<file path="src/rtl/qa_shim_rd_arb_pkg.sv">
// Shared types and tag-field helpers for the channel-0 read arbiter.
// Tags are laid out as {owner_bit, idx[IDX_W-1:0], mdata[MD_W-1:0]}, where the
// owner bit belongs to the upstream mux. The helpers accept tags up to TAG_MAX_W
// bits wide, zero-extended by the caller.
package qa_shim_rd_arb_pkg;

  typedef enum logic [1:0] {
    RUN     = 2'd0,
    DRAIN   = 2'd1,
    DRAINED = 2'd2
  } t_RD_ARB_STATE;

  localparam int TAG_MAX_W = 32;

  // Width of the requester index field. It is never below 1, so the field stays legal.
  function automatic int calc_idx_w(input int n_req);
    return (n_req < 2) ? 1 : $clog2(n_req);
  endfunction

  // Width of the client-owned mdata field.
  function automatic int calc_md_w(input int tag_w, input int n_req);
    return tag_w - 1 - calc_idx_w(n_req);
  endfunction

  // Requester index, which sits just below the upstream-owned MSB.
  function automatic logic [7:0] tag_idx(input logic [TAG_MAX_W-1:0] tag,
                                         input int tag_w, input int n_req);
    logic [TAG_MAX_W-1:0] mask;
    mask = (TAG_MAX_W'(1) << calc_idx_w(n_req)) - TAG_MAX_W'(1);
    return 8'((tag >> calc_md_w(tag_w, n_req)) & mask);
  endfunction

  // Client mdata, which sits in the low bits of the tag.
  function automatic logic [TAG_MAX_W-1:0] tag_mdata(input logic [TAG_MAX_W-1:0] tag,
                                                     input int tag_w, input int n_req);
    logic [TAG_MAX_W-1:0] mask;
    mask = (TAG_MAX_W'(1) << calc_md_w(tag_w, n_req)) - TAG_MAX_W'(1);
    return tag & mask;
  endfunction

endpackage

</file>
<file path="src/rtl/qa_rr_arbiter.sv">
// N-way rotating-priority arbiter. The search starts at ptr. A single grant is
// issued when en is high. After a grant, ptr moves to one past the winner.
// The arbiter is channel-agnostic, so the write path can reuse it.
module qa_rr_arbiter
  import qa_shim_rd_arb_pkg::*;
#(
  parameter  int N     = 4,
  localparam int IDX_W = calc_idx_w(N)
) (
  input  logic             clk,
  input  logic             reset,
  input  logic             en,
  input  logic [N-1:0]     req,
  output logic [N-1:0]     grant,
  output logic [IDX_W-1:0] grant_idx,
  output logic             grant_any
);

  logic [IDX_W-1:0] ptr;
  logic             found;

  // Find the first requester at or after ptr, wrapping modulo N.
  always_comb begin
    logic [IDX_W-1:0] cand;
    int               j;
    grant     = '0;
    grant_idx = '0;
    found     = 1'b0;
    cand      = '0;
    j         = 0;
    for (int k = 0; k < N; k++) begin
      j = int'(ptr) + k;
      if (j >= N) j = j - N;
      cand = IDX_W'(j);
      if (!found && req[cand]) begin
        found     = 1'b1;
        grant_idx = cand;
      end
    end
    if (found && en) grant[grant_idx] = 1'b1;
  end

  assign grant_any = found && en;

  // Move the priority pointer past the winner. The pointer holds when nothing is granted.
  always_ff @(posedge clk) begin
    if (reset) begin
      ptr <= '0;
    end else if (grant_any) begin
      ptr <= (grant_idx == IDX_W'(N - 1)) ? '0 : grant_idx + IDX_W'(1);
    end
  end

endmodule

</file>
<file path="src/rtl/qa_shim_rd_arbiter.sv">
// Round-robin scheduler for the CCI channel-0 read-request path. It tags each
// issued read with its requester index. It throttles issue on almost-full and on
// the outstanding limit, and it routes each response back to its owner by tag.
//
//   state   | meaning
//   --------+----------------------------------------------------------
//   RUN     | grants allowed when the channel has room
//   DRAIN   | no new grants; responses still routed and counted
//   DRAINED | quiescent (zero outstanding); drained flag asserted
module qa_shim_rd_arbiter
  import qa_shim_rd_arb_pkg::*;
#(
  parameter  int N_REQ           = 4,
  parameter  int CCI_ADDR_WIDTH  = 32,
  parameter  int CCI_DATA_WIDTH  = 512,
  parameter  int CCI_TAG_WIDTH   = 13,
  parameter  int MAX_OUTSTANDING = 128,
  localparam int IDX_W           = calc_idx_w(N_REQ),
  localparam int MD_W            = calc_md_w(CCI_TAG_WIDTH, N_REQ),
  localparam int CNT_W           = $clog2(MAX_OUTSTANDING + 1)
) (
  input  logic                        clk,
  input  logic                        reset,
  input  logic [N_REQ-1:0]            req_valid,
  input  logic [N_REQ*CCI_ADDR_WIDTH-1:0] req_addr,
  input  logic [N_REQ*MD_W-1:0]       req_mdata,
  output logic [N_REQ-1:0]            req_grant,
  output logic [CCI_ADDR_WIDTH-1:0]   tx_rd_addr,
  output logic [CCI_TAG_WIDTH-1:0]    tx_rd_tag,
  output logic                        tx_rd_valid,
  input  logic                        tx_almfull,
  input  logic                        rx_rd_valid,
  input  logic [CCI_TAG_WIDTH-1:0]    rx_rd_tag,
  input  logic [CCI_DATA_WIDTH-1:0]   rx_rd_data,
  output logic [N_REQ-1:0]            rsp_valid,
  output logic [MD_W-1:0]             rsp_mdata,
  output logic [CCI_DATA_WIDTH-1:0]   rsp_data,
  input  logic                        drain_req,
  output logic                        drained,
  output logic [CNT_W-1:0]            outstanding,
  output logic                        err_underflow
);

  t_RD_ARB_STATE    state, state_nxt;
  logic             en;
  logic             accept;
  logic [IDX_W-1:0] grant_idx;
  logic [IDX_W-1:0] rx_idx;
  logic [MD_W-1:0]  rx_mdata;
  logic             rx_idx_ok;
  logic             rx_underflow;

  // The almost-full input is sampled in the same cycle as the grant. Upstream
  // absorbs the one registered request that can still follow it.
  assign en = (state == RUN) && !tx_almfull && (outstanding < CNT_W'(MAX_OUTSTANDING));

  qa_rr_arbiter #(
    .N (N_REQ)
  ) u_arb (
    .clk       (clk),
    .reset     (reset),
    .en        (en),
    .req       (req_valid),
    .grant     (req_grant),
    .grant_idx (grant_idx),
    .grant_any (accept)
  );

  assign rx_idx       = IDX_W'(tag_idx(TAG_MAX_W'(rx_rd_tag), CCI_TAG_WIDTH, N_REQ));
  assign rx_mdata     = MD_W'(tag_mdata(TAG_MAX_W'(rx_rd_tag), CCI_TAG_WIDTH, N_REQ));
  assign rx_idx_ok    = int'(rx_idx) < N_REQ;
  assign rx_underflow = rx_rd_valid && (outstanding == '0);

  // Drain sequencing. DRAIN falls back to RUN if the request is withdrawn before the channel empties.
  always_comb begin
    state_nxt = state;
    unique case (state)
      RUN:     if (drain_req) state_nxt = DRAIN;
      DRAIN: begin
        if (!drain_req)              state_nxt = RUN;
        else if (outstanding == '0)  state_nxt = DRAINED;
      end
      DRAINED: if (!drain_req) state_nxt = RUN;
      default: state_nxt = RUN;
    endcase
  end

  // State register and registered drained flag. The flag lags entry into DRAINED by one cycle.
  always_ff @(posedge clk) begin
    if (reset) begin
      state   <= RUN;
      drained <= 1'b0;
    end else begin
      state   <= state_nxt;
      drained <= (state == DRAINED);
    end
  end

  // In-flight counter. A response at zero is an error: the count holds at zero
  // and takes only any same-cycle issue.
  always_ff @(posedge clk) begin
    if (reset) begin
      outstanding <= '0;
    end else if (rx_underflow) begin
      outstanding <= accept ? CNT_W'(1) : '0;
    end else if (accept && !rx_rd_valid) begin
      outstanding <= outstanding + CNT_W'(1);
    end else if (!accept && rx_rd_valid) begin
      outstanding <= outstanding - CNT_W'(1);
    end
  end

  // Sticky error flag. It sets on an underflow or on a response whose index has no owner.
  always_ff @(posedge clk) begin
    if (reset) begin
      err_underflow <= 1'b0;
    end else if (rx_underflow || (rx_rd_valid && !rx_idx_ok)) begin
      err_underflow <= 1'b1;
    end
  end

  // Register the winning request onto channel 0. The MSB of the tag belongs to the upstream mux.
  always_ff @(posedge clk) begin
    if (reset) begin
      tx_rd_valid <= 1'b0;
      tx_rd_addr  <= '0;
      tx_rd_tag   <= '0;
    end else begin
      tx_rd_valid <= accept;
      if (accept) begin
        tx_rd_addr <= req_addr[grant_idx*CCI_ADDR_WIDTH +: CCI_ADDR_WIDTH];
        tx_rd_tag  <= {1'b0, grant_idx, req_mdata[grant_idx*MD_W +: MD_W]};
      end
    end
  end

  // Return each response to the client named in its tag. A response with an unknown index is dropped.
  always_ff @(posedge clk) begin
    if (reset) begin
      rsp_valid <= '0;
      rsp_mdata <= '0;
      rsp_data  <= '0;
    end else begin
      rsp_valid <= (rx_rd_valid && rx_idx_ok) ? (N_REQ'(1) << rx_idx) : '0;
      if (rx_rd_valid) begin
        rsp_mdata <= rx_mdata;
        rsp_data  <= rx_rd_data;
      end
    end
  end

endmodule

</file>
<file path="config.mk">
export PLATFORM = asap7
export DESIGN_NAME = qa_shim_rd_arbiter
export DESIGN_NICKNAME = d
export VERILOG_FILES = /design/src/rtl/qa_shim_rd_arb_pkg.sv /design/src/rtl/qa_rr_arbiter.sv /design/src/rtl/qa_shim_rd_arbiter.sv
export SDC_FILE = /design/constraint.sdc
export NUM_CORES = 1
export LEC_CHECK = 0
export ABC_AREA = 1
export BUFFER_PORTS_ARGS = -buffer_cell BUFx2_ASAP7_75t_R
export CAP_MARGIN = 10
export CORE_AREA = 1.5 1.5 42.7 42.9
export CORNER = BC
export CTS_CLUSTER_SIZE = 30
export DETAILED_ROUTE_END_ITERATION = 12
export DIE_AREA = 0 0 44.2 44.4
export SYNTH_ARGS = -nofsm -noshare
export SYNTH_HDL_FRONTEND = slang
export SYNTH_SLANG_ARGS = --single-unit
</file>
<file path="constraint.sdc">
# times in ps, capacitances in fF
create_clock -name clk -period 615 [get_ports clk]
set_input_delay 153.75 -clock clk [delete_from_list [all_inputs] [get_ports clk]]
set_output_delay 153.75 -clock clk [all_outputs]
set_load 1 [all_outputs]
</file>
== After elaboration in Yosys (flattened, before gate mapping) ==
Index checks and enable logic that the tools add are counted.

* Register bits: 585
* Bits of input ports: 702
* Output and inout port bits: 586
* Logic and storage cells: 97

* $add $sub $neg: 10
* Multipliers: 1
* Magnitude comparators: 11
* Eq/ne operators: 6
* Shift-type cells: 3
* Mux-type cells: 33
* Bitwise gates (word level): 1
* Reductions and logical operators: 21

{| class="wikitable"
|+ Operator list
! operator !! number
|-
| $shiftx A128 B8 Y32 || 1
|-
| $shiftx A40 B7 Y10 || 1
|-
| $mux W2 || 13
|-
| $mux W8 || 3
|-
| $lt A2 B3 Y1 const B || 5
|-
| $logic_and A1 B1 Y1 || 10
|-
| $mux W1 || 10
|-
| $ge A3 B3 Y1 const B || 3
|-
| $add A8 B1 Y8 const B || 1
|-
| $bmux W1 S2 || 4
|-
| $logic_not A8 Y1 || 1
|-
| $lt A8 B8 Y1 const B || 1
|-
| $sub A2 B1 Y2 const B || 4
|-
| $sub A8 B1 Y8 const B || 1
|-
| $add A2 B2 Y3 const B || 2
|-
| $logic_not A1 Y1 || 6
|-
| $pmux W2 S3 || 1
|-
| $mul A2 B3 Y5 const B || 1
|-
| $eq A2 B2 Y1 const B || 2
|-
| $mux W4 || 1
|-
| $ne A2 B2 Y1 const B || 2
|-
| $shl A1 B2 Y4 const A || 1
|-
| $add A2 B1 Y3 const B || 1
|-
| $ge A2 B3 Y1 const B || 1
|-
| 10 further kinds || 10
|}

== Depth between registers and ports, before layout ==
Gate-level depths: netlist of the first run.

* Depth after elaboration: 20
* Depth in mapped cells: 14
* Depth with buffers taken out: 14

== Hierarchy ==
Synthesis of the first run repeated with hierarchy kept, for this count alone.

* Cell total of the unflattened synthesis: 2904
* Area, all modules: 366.352 µm²

{| class="wikitable"
|+ Modules (own cells, without submodules)
! module !! times used !! cells an instance !! area an instance (µm²) !! sequential area each (µm²)
|-
| qa_shim_rd_arbiter || 1 || 2830 || 358.216 || 170.003
|-
| qa_rr_arbiter || 1 || 74 || 8.136 || 0.583
|}

== Worst setup path before layout of the first run ==
No wires, ideal clock.

* Path kind: in2out
* Start: input port req_valid[2]
* End: output port req_grant[0]
* Arrival: 332.3 ps
* Required time: 461.2 ps
* Slack: 128.9 ps
* Stages: 11
* Buffers on the path: 2
* Cell sequence: INVx1 > NAND2x1 > NAND2x1 > NOR2x1 > AOI21x1 > AND3x1 > OAI21x1 > BUFx2 > BUFx2 > NAND2x1 > NOR2x1

* Word-level cells in the longest chain between the ends: 17
* Elaborated cells on any way between the ends: 29
* Classes of those cells: 2 x order compare; 19 x mux; 8 x reduce/logical

{| class="wikitable"
|+ RTL lines
! what !! RTL line !! text
|-
| start, declared || qa_shim_rd_arbiter.sv:24 || <nowiki>input logic [N_REQ-1:0] req_valid,</nowiki>
|-
| $bmux W1 S2 || qa_rr_arbiter.sv:35 || <nowiki>if (!found && req[cand]) begin</nowiki>
|-
| $mux W1 (not written as such) || qa_rr_arbiter.sv:35 ||
|-
| $mux W1 || qa_rr_arbiter.sv:35 ||
|-
| $logic_not A1 Y1 || qa_rr_arbiter.sv:35 ||
|-
| $logic_and A1 B1 Y1 || qa_rr_arbiter.sv:35 ||
|-
| $mux W1 || qa_rr_arbiter.sv:35 ||
|-
| $logic_not A1 Y1 || qa_rr_arbiter.sv:35 ||
|-
| $logic_and A1 B1 Y1 || qa_rr_arbiter.sv:35 ||
|-
| $mux W1 || qa_rr_arbiter.sv:35 ||
|-
| $logic_not A1 Y1 || qa_rr_arbiter.sv:35 ||
|-
| $logic_and A1 B1 Y1 || qa_rr_arbiter.sv:35 ||
|-
| $mux W2 || qa_rr_arbiter.sv:35 ||
|-
| $lt A2 B3 Y1 (not written as such) / $ge A2 B1 Y1 (equally long branches) || qa_rr_arbiter.sv:40 || <nowiki>if (found && en) grant[grant_idx] = 1'b1;</nowiki>
|-
| $logic_and A1 B1 Y1 (not written as such) || qa_rr_arbiter.sv:40 ||
|-
| $mux W1 (not written as such) || qa_rr_arbiter.sv:40 ||
|-
| $demux W1 S2 || qa_rr_arbiter.sv:40 ||
|-
| $mux W4 * || qa_rr_arbiter.sv:40 ||
|-
| end, declared || qa_shim_rd_arbiter.sv:27 || <nowiki>output logic [N_REQ-1:0] req_grant,</nowiki>
|}

Every way passes the cells marked *; elsewhere a longest branch is shown, timed or not. The select of a mux whose other input is x is not followed.

== Worst setup path after layout of the first run ==
* Start: register u_arb.ptr[0]
* End: output port req_grant[2]

* Word-level cells in the longest chain between the ends: 19
* Elaborated cells on any way between the ends: 44
* Classes of those cells: 7 x add/sub; 6 x order compare; 23 x mux; 8 x reduce/logical

{| class="wikitable"
|+ RTL lines
! what !! RTL line !! text
|-
| start, declared || qa_rr_arbiter.sv:19 || <nowiki>logic [IDX_W-1:0] ptr;</nowiki>
|-
| start signal, assigned || qa_rr_arbiter.sv:50 || <nowiki>ptr <= (grant_idx == IDX_W'(N - 1)) ? '0 : grant_idx + IDX_W'(1);</nowiki>
|-
| branches (longest 18 deep; another with $add A2 B1 Y3) || n/a ||
|-
| $mux W4 * || qa_rr_arbiter.sv:40 ||
|}

Every way passes the cells marked *. The select of a mux whose other input is x is not followed.

==> results of run 1 <==
[worst max-delay path, stage by stage, from the launching register on]
cell and delay (ps):
DFFHQNx1 79, INVx2 36, NAND2x1 11, NAND2x1 14, NOR2x1 13, AOI21x1 17
AND3x1 28, OAI21x1 15, INVx2 11, BUFx3 30, NOR2x1 23, BUFx2 20
[kinds of logic after synthesis]
group | count (synthesis) | synth area share
XOR/XNOR | 5 | 0.00217
buffers and inverters | 856 | 0.119
adder cells (fa/ha/maj) | 1 | 0.000551
AO/OA/AOI/OAI | 1261 | 0.352
flip-flops | 585 | 0.461
AND/OR/NAND/NOR | 271 | 0.0655
other | 1 | 0.000118
[power groups by stage]
stage	sequential (mW)	clock, mW	combinational (mW)
finish	1.71	1.19	1.58
global placement	1.75	0	1.57
CTS	1.71	1.21	1.58
floorplan	1.74	0	1.15
detailed placement	1.75	0	1.57
global route	1.72	1.25	1.66
[cell usage after synthesis]
cell type,instances,area share
OA21x2,1049,0.29
INVx1,635,0.075
DFFHQNx1,585,0.46
BUFx2,207,0.041
NOR2x1,104,0.025
NAND2x1,100,0.024
AOI21x1,92,0.029
OAI21x1,64,0.020
AO21x1,54,0.013
OR2x2,32,0.0076
AND2x2,12,0.0028
AND3x1,9,0.0021
BUFx3,7,0.0017
AND4x1,6,0.0017
XOR2x2,5,0.0022
INVx2,4,0.00063
NAND2x2,3,0.0012
NAND3x1,3,0.0013
BUFx4f,2,0.00063
OA211x2,2,0.00063
BUFx6f,1,0.00039
FAx1,1,0.00055
NOR2x2,1,0.00039
OR3x1,1,0.00024
TIELOx1,1,0.00012
[metal layers]
metal / vias up / track usage
M7: - / 0
M6: 0 / 0
M5: 10 / 0.0568
M4: 820 / 0.0855
M3: 2338 / 0.161
M2: 16200 / 0.166
M1: 11700 / -
[layout make-up]
class | instances | area [um^2] | area share
Tap cell | 381 | 11.1 | 0.0232
Tie cell | 1 | 0.0437 | 0.0000912
Timing Repair Buffer | 1329 | 98.9 | 0.206
Clock buffer | 53 | 13.4 | 0.0280
Inverter | 639 | 28.1 | 0.0586
Sequential cell | 585 | 171 | 0.356
Multi-Input combinational cell | 1538 | 155 | 0.324
Clock inverter | 11 | 1.75 | 0.00365
[flip-flops by register name, indices dropped and copies added, names as in the netlist]
register / cells
err_underflow: 1
rsp_valid: 4
drained: 1
tx_rd_tag: 12
tx_rd_addr: 32
state: 2
u_arb.ptr: 2
tx_rd_valid: 1
rsp_mdata: 10
outstanding: 8
rsp_data: 512
[how the worst max path moves through the flow]
stage / start / end / slack, ps / depth (start not counted)
2_1_floorplan: req_valid[2] / req_grant[0] / 129 / 11
3_3_place_gp: req_valid[3] / req_grant[2] / 89 / 12
3_5_place_dp: req_valid[3] / req_grant[2] / 90 / 12
4_1_cts: u_arb.ptr[0] / req_grant[2] / 57 / 11
5_1_grt: u_arb.ptr[0] / req_grant[2] / 48 / 11
6_report: u_arb.ptr[0] / req_grant[2] / 67 / 11
[through the flow]
step / instances / total power, mW
3_3_place_gp: 4472 / 3.32
3_5_place_dp: 4472 / 3.33
6_report: 4537 / 4.47
2_1_floorplan: 2980 / 2.89
5_1_grt: 4537 / 4.62
4_1_cts: 4536 / 4.50
[cells in the final DEF, fill, tap and decap left out]
master / netlist / routed
OAI21x1: 64 / 64
BUFx8: 0 / 6
BUFx12: 0 / 2
INVx3: 0 / 8
NAND2x2: 3 / 3
NOR2x2: 1 / 1
XOR2x2: 5 / 5
FAx1: 1 / 1
OA211x2: 2 / 2
AO21x1: 54 / 54
BUFx3: 7 / 30
OR3x1: 1 / 1
NOR2x1: 104 / 104
NAND2x1: 100 / 100
INVx2: 4 / 4
OR2x2: 32 / 32
AND4x1: 6 / 6
NAND3x1: 3 / 3
INVx8: 0 / 2
OA21x2: 1049 / 1049
DFFHQNx1: 585 / 585
AND2x2: 12 / 12
CKINVDCx12: 0 / 1
BUFx4f: 2 / 7
BUFx6f: 1 / 12
BUFx16f: 0 / 32
AOI21x1: 92 / 92
BUFx24: 0 / 3
INVx1: 635 / 633
TIELOx1: 1 / 1
CKINVDCx5p33: 0 / 2
AND3x1: 9 / 9
BUFx2: 207 / 1290
==> results.cfg, run 1 <==
[detailed_routing]
routed_wl_mm = 16.1
vias_per_cell = 6.84
wl_m3_mm = 6.33
vias = 31000
wl_m2_mm = 4.98
avgRoutedWirePerCell_um = 3.55
postRouteAntennaNets = 0
drtIter0Drc = 429
dr_wl_m4_mm = 3.00
firstDrtPassIters = 4
drc = 0

[clock_tree]
cts.sinks = 585
clk_path_buf_depth = 3
clk_pin_slew_worst_paths_ps = 14
numCtsBuffers = 36
postCtsSetupRepairBufs = 0
cts-resized-gates = 0
htree_levels = 2
cts_tree = built
root_buffer = BUFx8
hold_buffers = 0
insertion_delay_ps = 80

[worst_setup_path]
crit_required_ps = 461
critPathKind = register to output port
startpoint_type = register
r2r_end = tx_rd_tag[4]
rrSetupSlack_ps = 203
endpoint_kind = output port
reg2reg_depth = 12
critPathArrivalTime_ps = 394
rr_startpoint = u_arb.ptr[0]
crit_path_max_fanout = 19

[timing]
period_minus_slack_ps = 548
fin_setup_tns_ps = 0
finalHoldViolCount = 0
worst_slew_pin_slew_ps = 266
drv_slew = 0
rsz0062_at_grt = false
holdWs_ps = 43.2
setup_viol = 0
post-route-period-util = 0.891
fmax_mhz = 1830
fin_worst_skew_ps = 11.7
fin_ws_ps = 67.3
slew_headroom = 0.170

[placement]
dp_hpwl_mm = 13.2
place_area_um2 = 464
place_congestion = 0.609
post-place-ws_ps = 90.5
port_buffers = 1285

[final_layout]
finalInstanceArea_um2 = 479
drive_above_1_share = 0.602
fin_util = 0.284
syn_to_final_growth_pct = 29.5
n_fill_cell = 7908
n_antenna_cell = 0
nets = 4833

[synth]
synth.yosys.seq_area_share = 0.461
ys_types = 25
yosysWarningCount = 1
synth_area_um2 = 370
ys_ff_latch = 585
syn_area_per_cell_um2 = 0.124
netlist_instances = 2980
synth_fp_nets = 3683

[floorplan]
dieArea_um2 = 1960
die_w_um = 44.2
start_util = 0.219
rows = 152
die_h_um = 44.4
io_pins = 1288
core_area_um2 = 1690

[power]
sequentialPowerShare = 0.382
combPwrFrac = 0.352
leakage_nw = 285
p_switching_mw = 1.50
swShare = 0.335
peakVddDrop_mv = 3.26
intPower_mw = 2.98
power_density_nw_per_um2 = 9330
p_clk_frac = 0.265

[grt]
grt.overflow.total = 0
grt_pass1_wl_mm = 21.3
track_usage = 0.0936
grt_max_degree = 143
grt_pass1_vias = 28100

[outcome]
outcome = complete, no violations

[flow_run]
drv_cap = 0

[worst_hold_path]
hold_path.class = register to register
min_path_cells = 1
min_to = drained
min_from = state[0]
(Power assumes the default switching activity.)
==> run 2: changes to the inputs <==
--- a/config.mk
+++ b/config.mk
@@ -13,6 +13,7 @@
 export CTS_CLUSTER_SIZE = 30
 export DETAILED_ROUTE_END_ITERATION = 12
 export DIE_AREA = 0 0 44.2 44.4
+export REMOVE_ABC_BUFFERS = 1
 export SYNTH_ARGS = -nofsm -noshare
 export SYNTH_HDL_FRONTEND = slang
 export SYNTH_SLANG_ARGS = --single-unit
==> run 2 against run 1 <==
- via count increased by 0.16%
- combinational power about the same
- utilization about the same
- final cell count about the same
- setup slack improved by 24 ps
- sequential cell count unchanged
- first-iteration DRC count increased by 5.6%
- register-to-register slack got worse by 12 ps
==> results.cfg, run 2 (synthesis results as in run 1) <==
[outcome]
outcome = complete, no violations

[worst_setup_path]
slowest_stage = DFFHQNx1
critPathArrivalTime_ps = 370
critPathLaunch = u_arb.ptr[0]
endpoint_kind = output port
crit_chain = INVx2 -> NAND2x1 -> NAND2x1 -> NOR2x1 -> AOI21x1 -> AND2x2 -> AOI21x1 -> INVx1 -> NOR2x2 -> NOR2x1 -> BUFx2
max_stage_delay_ps = 83
cp_num_buf_inv = 3
startpoint_type = register
crit_path_max_fanout = 18
crit_required_ps = 461
cp_top_family = simple AND/OR/NAND/NOR gates
rr_startpoint = u_arb.ptr[0]
critPathKind = register to output port

[final_layout]
syn_to_final_growth_pct = 29.7
n_fill_cell = 7937
nets = 4829
multi_input_area_um2 = 155
regArea_um2 = 171
drive_above_1_share = 0.602
reg_top3 = rsp_data x512, tx_rd_addr x32, tx_rd_tag x12
layout_common_cells = BUFx2, OA21x2, INVx1, DFFHQNx1, NOR2x1
largest_reg_flops = 512
top_register = rsp_data
n_antenna_cell = 0
fin_cells = 4534
layout_commonest_cell = BUFx2

[clock_tree]
htree_levels = 2
cts-resized-gates = 0
clk_path_buf_depth = 3
cts_tree = built
cts.sinks = 585
insertion_delay_ps = 77
hold_buffers = 0
postCtsSetupRepairBufs = 0
clk_pin_slew_worst_paths_ps = 14
numCtsBuffers = 36
root_buffer = BUFx8

[worst_hold_path]
min_from = state[0]
hold_path.class = register to register

[timing]
fin_worst_skew_ps = 8.53
fmax_mhz = 1910
worst_slew_pin_slew_ps = 302
drv_slew = 0
holdWs_ps = 44.6
period_minus_slack_ps = 524
slew_headroom = 0.0576
fin_ws_ps = 90.8
rsz0062_at_grt = false
setup_viol = 0
finalHoldViolCount = 0
post-route-period-util = 0.852

[grt]
grt_max_degree = 122
grt.overflow.total = 0
track_usage = 0.0955
grt_pass1_wl_mm = 21.7
grt_pass1_vias = 28200

[floorplan]
die_w_um = 44.2
io_pins = 1288
start_util = 0.219
rows = 152
dieArea_um2 = 1960
die_h_um = 44.4
core_area_um2 = 1690

[flow_run]
drv_cap = 0

[placement]
port_buffers = 1285
place_congestion = 0.607
dpl.cell_count = 4468
dp_hpwl_mm = 13.6
post-place-ws_ps = 114

[detailed_routing]
avgRoutedWirePerCell_um = 3.64
drtIter0Drc = 453
vias_per_cell = 6.86
routed_wl_mm = 16.5
postRouteAntennaNets = 0
drc = 0
vias = 31100
firstDrtPassIters = 4

[power]
peakVddDrop_mv = 4.55
total_power_mw = 4.50
leakage_nw = 285
power_density_nw_per_um2 = 9370
[run 2: power breakdown]
| group | switching, mW | total (mW) | leakage (nW) | internal [mW] |
|---|---|---|---|---|
| registers | 0.0738 | 1.71 | 93.8 | 1.64 |
| logic | 0.849 | 1.57 | 177 | 0.726 |
| clock network | 0.600 | 1.21 | 14.5 | 0.614 |
[run 2: through the flow]
step | area, um^2 | utilization | setup TNS [ps]
floorplan | 354 | - | -314058
global placement | 463 | 0.274 | 0
detailed placement | 463 | 0.274 | 0
CTS | 480 | 0.284 | 0
global route | 480 | 0.284 | 0
finish | 480 | 0.284 | 0
[run 2: worst paths after layout]
kind	depth (start not counted)	slack [ps]	to
max	11	91	req_grant[3]
min	1	45	drained
max reg2reg	12	192	tx_rd_addr[25]
min reg2reg	1	45	drained
[run 2: layout make-up]
class,instances,share of cell area
Clock buffer,46,0.0266
Clock inverter,19,0.00775
Inverter,639,0.0585
Multi-Input combinational cell,1538,0.324
Sequential cell,585,0.355
Tap cell,381,0.0231
Tie cell,1,0.0000911
Timing Repair Buffer,1325,0.205
[run 2: layer usage]
metal,wire (um),GRT usage,vias up,share of wire
M1,-,-,11700,-
M6,0,0,4,0
M3,6140,0.156,2297,0.37
M2,4970,0.166,16200,0.30
M7,0,0,-,0
M5,2580,0.0828,14,0.16
M4,2820,0.0782,896,0.17
==> run 3: changes to the inputs <==
==> constraint.sdc (replaced) <==
# times in ps, capacitances in fF
create_clock -name clk -period 420 [get_ports clk]
set_input_delay 105 -clock clk [delete_from_list [all_inputs] [get_ports clk]]
set_output_delay 105 -clock clk [all_outputs]
set_load 1 [all_outputs]
==> run 3 against run 2 <==
- the flow now finishes with violations (slew limit)
- routed wire length increased by 0.39%
- sequential power grew 46%
- utilization rose by 0.19 points
- critical path type unchanged
- critical endpoint is now req_grant[2]
==> results.cfg, run 3 (synthesis results as in run 1) <==
[final_layout]
finalInstanceArea_um2 = 483
drive_above_1_share = 0.605
fin_util = 0.286
syn_to_final_growth_pct = 30.6
nets = 4852
top_register = rsp_data
n_antenna_cell = 0
layout_common_cells = BUFx2, OA21x2, INVx1, DFFHQNx1, NOR2x1
layout_commonest_cell = BUFx2
largest_reg_flops = 512
reg_top3 = rsp_data x512, tx_rd_addr x32, tx_rd_tag x12
fin_cells = 4558

[detailed_routing]
vias = 31100
avgRoutedWirePerCell_um = 3.64
firstDrtPassIters = 4
routed_wl_mm = 16.6
postRouteAntennaNets = 0
dr_wl_m4_mm = 2.83
wl_m3_mm = 6.29
drc = 0
drtIter0Drc = 424
vias_per_cell = 6.83
wl_m2_mm = 4.99

[floorplan]
die_w_um = 44.2
dieArea_um2 = 1960
start_util = 0.219
io_pins = 1288
die_h_um = 44.4
rows = 152
core_area_um2 = 1690

[clock_tree]
cts_tree = built
clk_path_buf_depth = 3
cts.sinks = 585
insertion_delay_ps = 75
numCtsBuffers = 37
root_buffer = BUFx8
htree_levels = 2
clk_pin_slew_worst_paths_ps = 16
hold_buffers = 0

[placement]
place_congestion = 0.605
dpl.cell_count = 4487
post-place-ws_ps = 23.2
dp_hpwl_mm = 13.8
port_buffers = 1285
place_area_um2 = 466

[worst_setup_path]
crit_required_ps = 315
startpoint_type = register
critPathArrivalTime_ps = 298
critPathKind = register to output port
endpoint_kind = output port
crit_path_max_fanout = 7

[outcome]
outcome = complete, but fails checks
violations = slew limit

[power]
peakVddDrop_mv = 5.65
power_density_nw_per_um2 = 13800
total_power_mw = 6.68
leakage_nw = 288

[timing]
holdWs_ps = 35.7
worst_slew_pin_slew_ps = 356
fin_ws_ps = 17.2
finalHoldViolCount = 0
rsz0062_at_grt = false
fmax_mhz = 2480
fin_setup_tns_ps = 0
drv_slew = 76
period_minus_slack_ps = 403
fin_worst_skew_ps = 6.59
post-route-period-util = 0.959
setup_viol = 0
slew_headroom = -0.111

[worst_hold_path]
hold_path.class = input pin to register

[grt]
grt.overflow.total = 0
grt_max_degree = 145
track_usage = 0.0957
grt_pass1_wl_mm = 21.7
grt_pass1_vias = 28100

[flow_run]
drv_cap = 0
run 3: final cells by class:
type | count | area (um^2)
Clock buffer | 49 | 13.7
Clock inverter | 18 | 3.63
Fill cell | 7914 | 1210
Inverter | 639 | 28.1
Multi-Input combinational cell | 1538 | 156
Sequential cell | 585 | 171
Tap cell | 381 | 11.1
Tie cell | 1 | 0.0437
Timing Repair Buffer | 1347 | 101
run 3: path summary, 6_finish.rpt:
| path | start | slack, ps | cells after the start | end |
|---|---|---|---|---|
| hold / removal | rx_rd_data[29] | 36 | 2 | rsp_data[29] |
| hold reg to reg | state[1] | 38 | 1 | state[0] |
| setup reg to reg | u_arb.ptr[0] | 51 | 15 | tx_rd_addr[14] |
| setup / recovery | u_arb.ptr[0] | 17 | 11 | req_grant[2] |
run 3: what timing repair did:
action                                  CTS  global route
endpoints found under the setup margin    4             2
setup buffers                             2             2
pin swaps                                 0             1
gates resized for setup                   1             3
run 3: per-layer routing:
metal  track usage  vias to the layer above  share of wire
M1               -                    11700              -
M2           0.167                    16200           0.30
M3           0.159                     2325           0.38
M4          0.0782                      859           0.17
M5          0.0783                        8           0.15
M6               0                        0       0.000060
M7               0                        -              0
run 3: where the power goes:
| group | total [mW] | switching (mW) | internal, mW |
|---|---|---|---|
| registers | 2.50 | 0.102 | 2.40 |
| logic | 2.33 | 1.26 | 1.06 |
| clock network | 1.86 | 0.888 | 0.967 |
| total | 6.68 | 2.25 | 4.43 |
run 3: worst max-delay path, stage by stage (launching register included):
cell and delay, ps:
DFFHQNx2 50, BUFx4f 22, BUFx3 19, NAND2x1 12, NAND2x1 8, NAND2x1 15, AND2x2 19, AOI21x1 11
INVx1 16, OAI21x1 12, NOR2x1 16, BUFx2 18
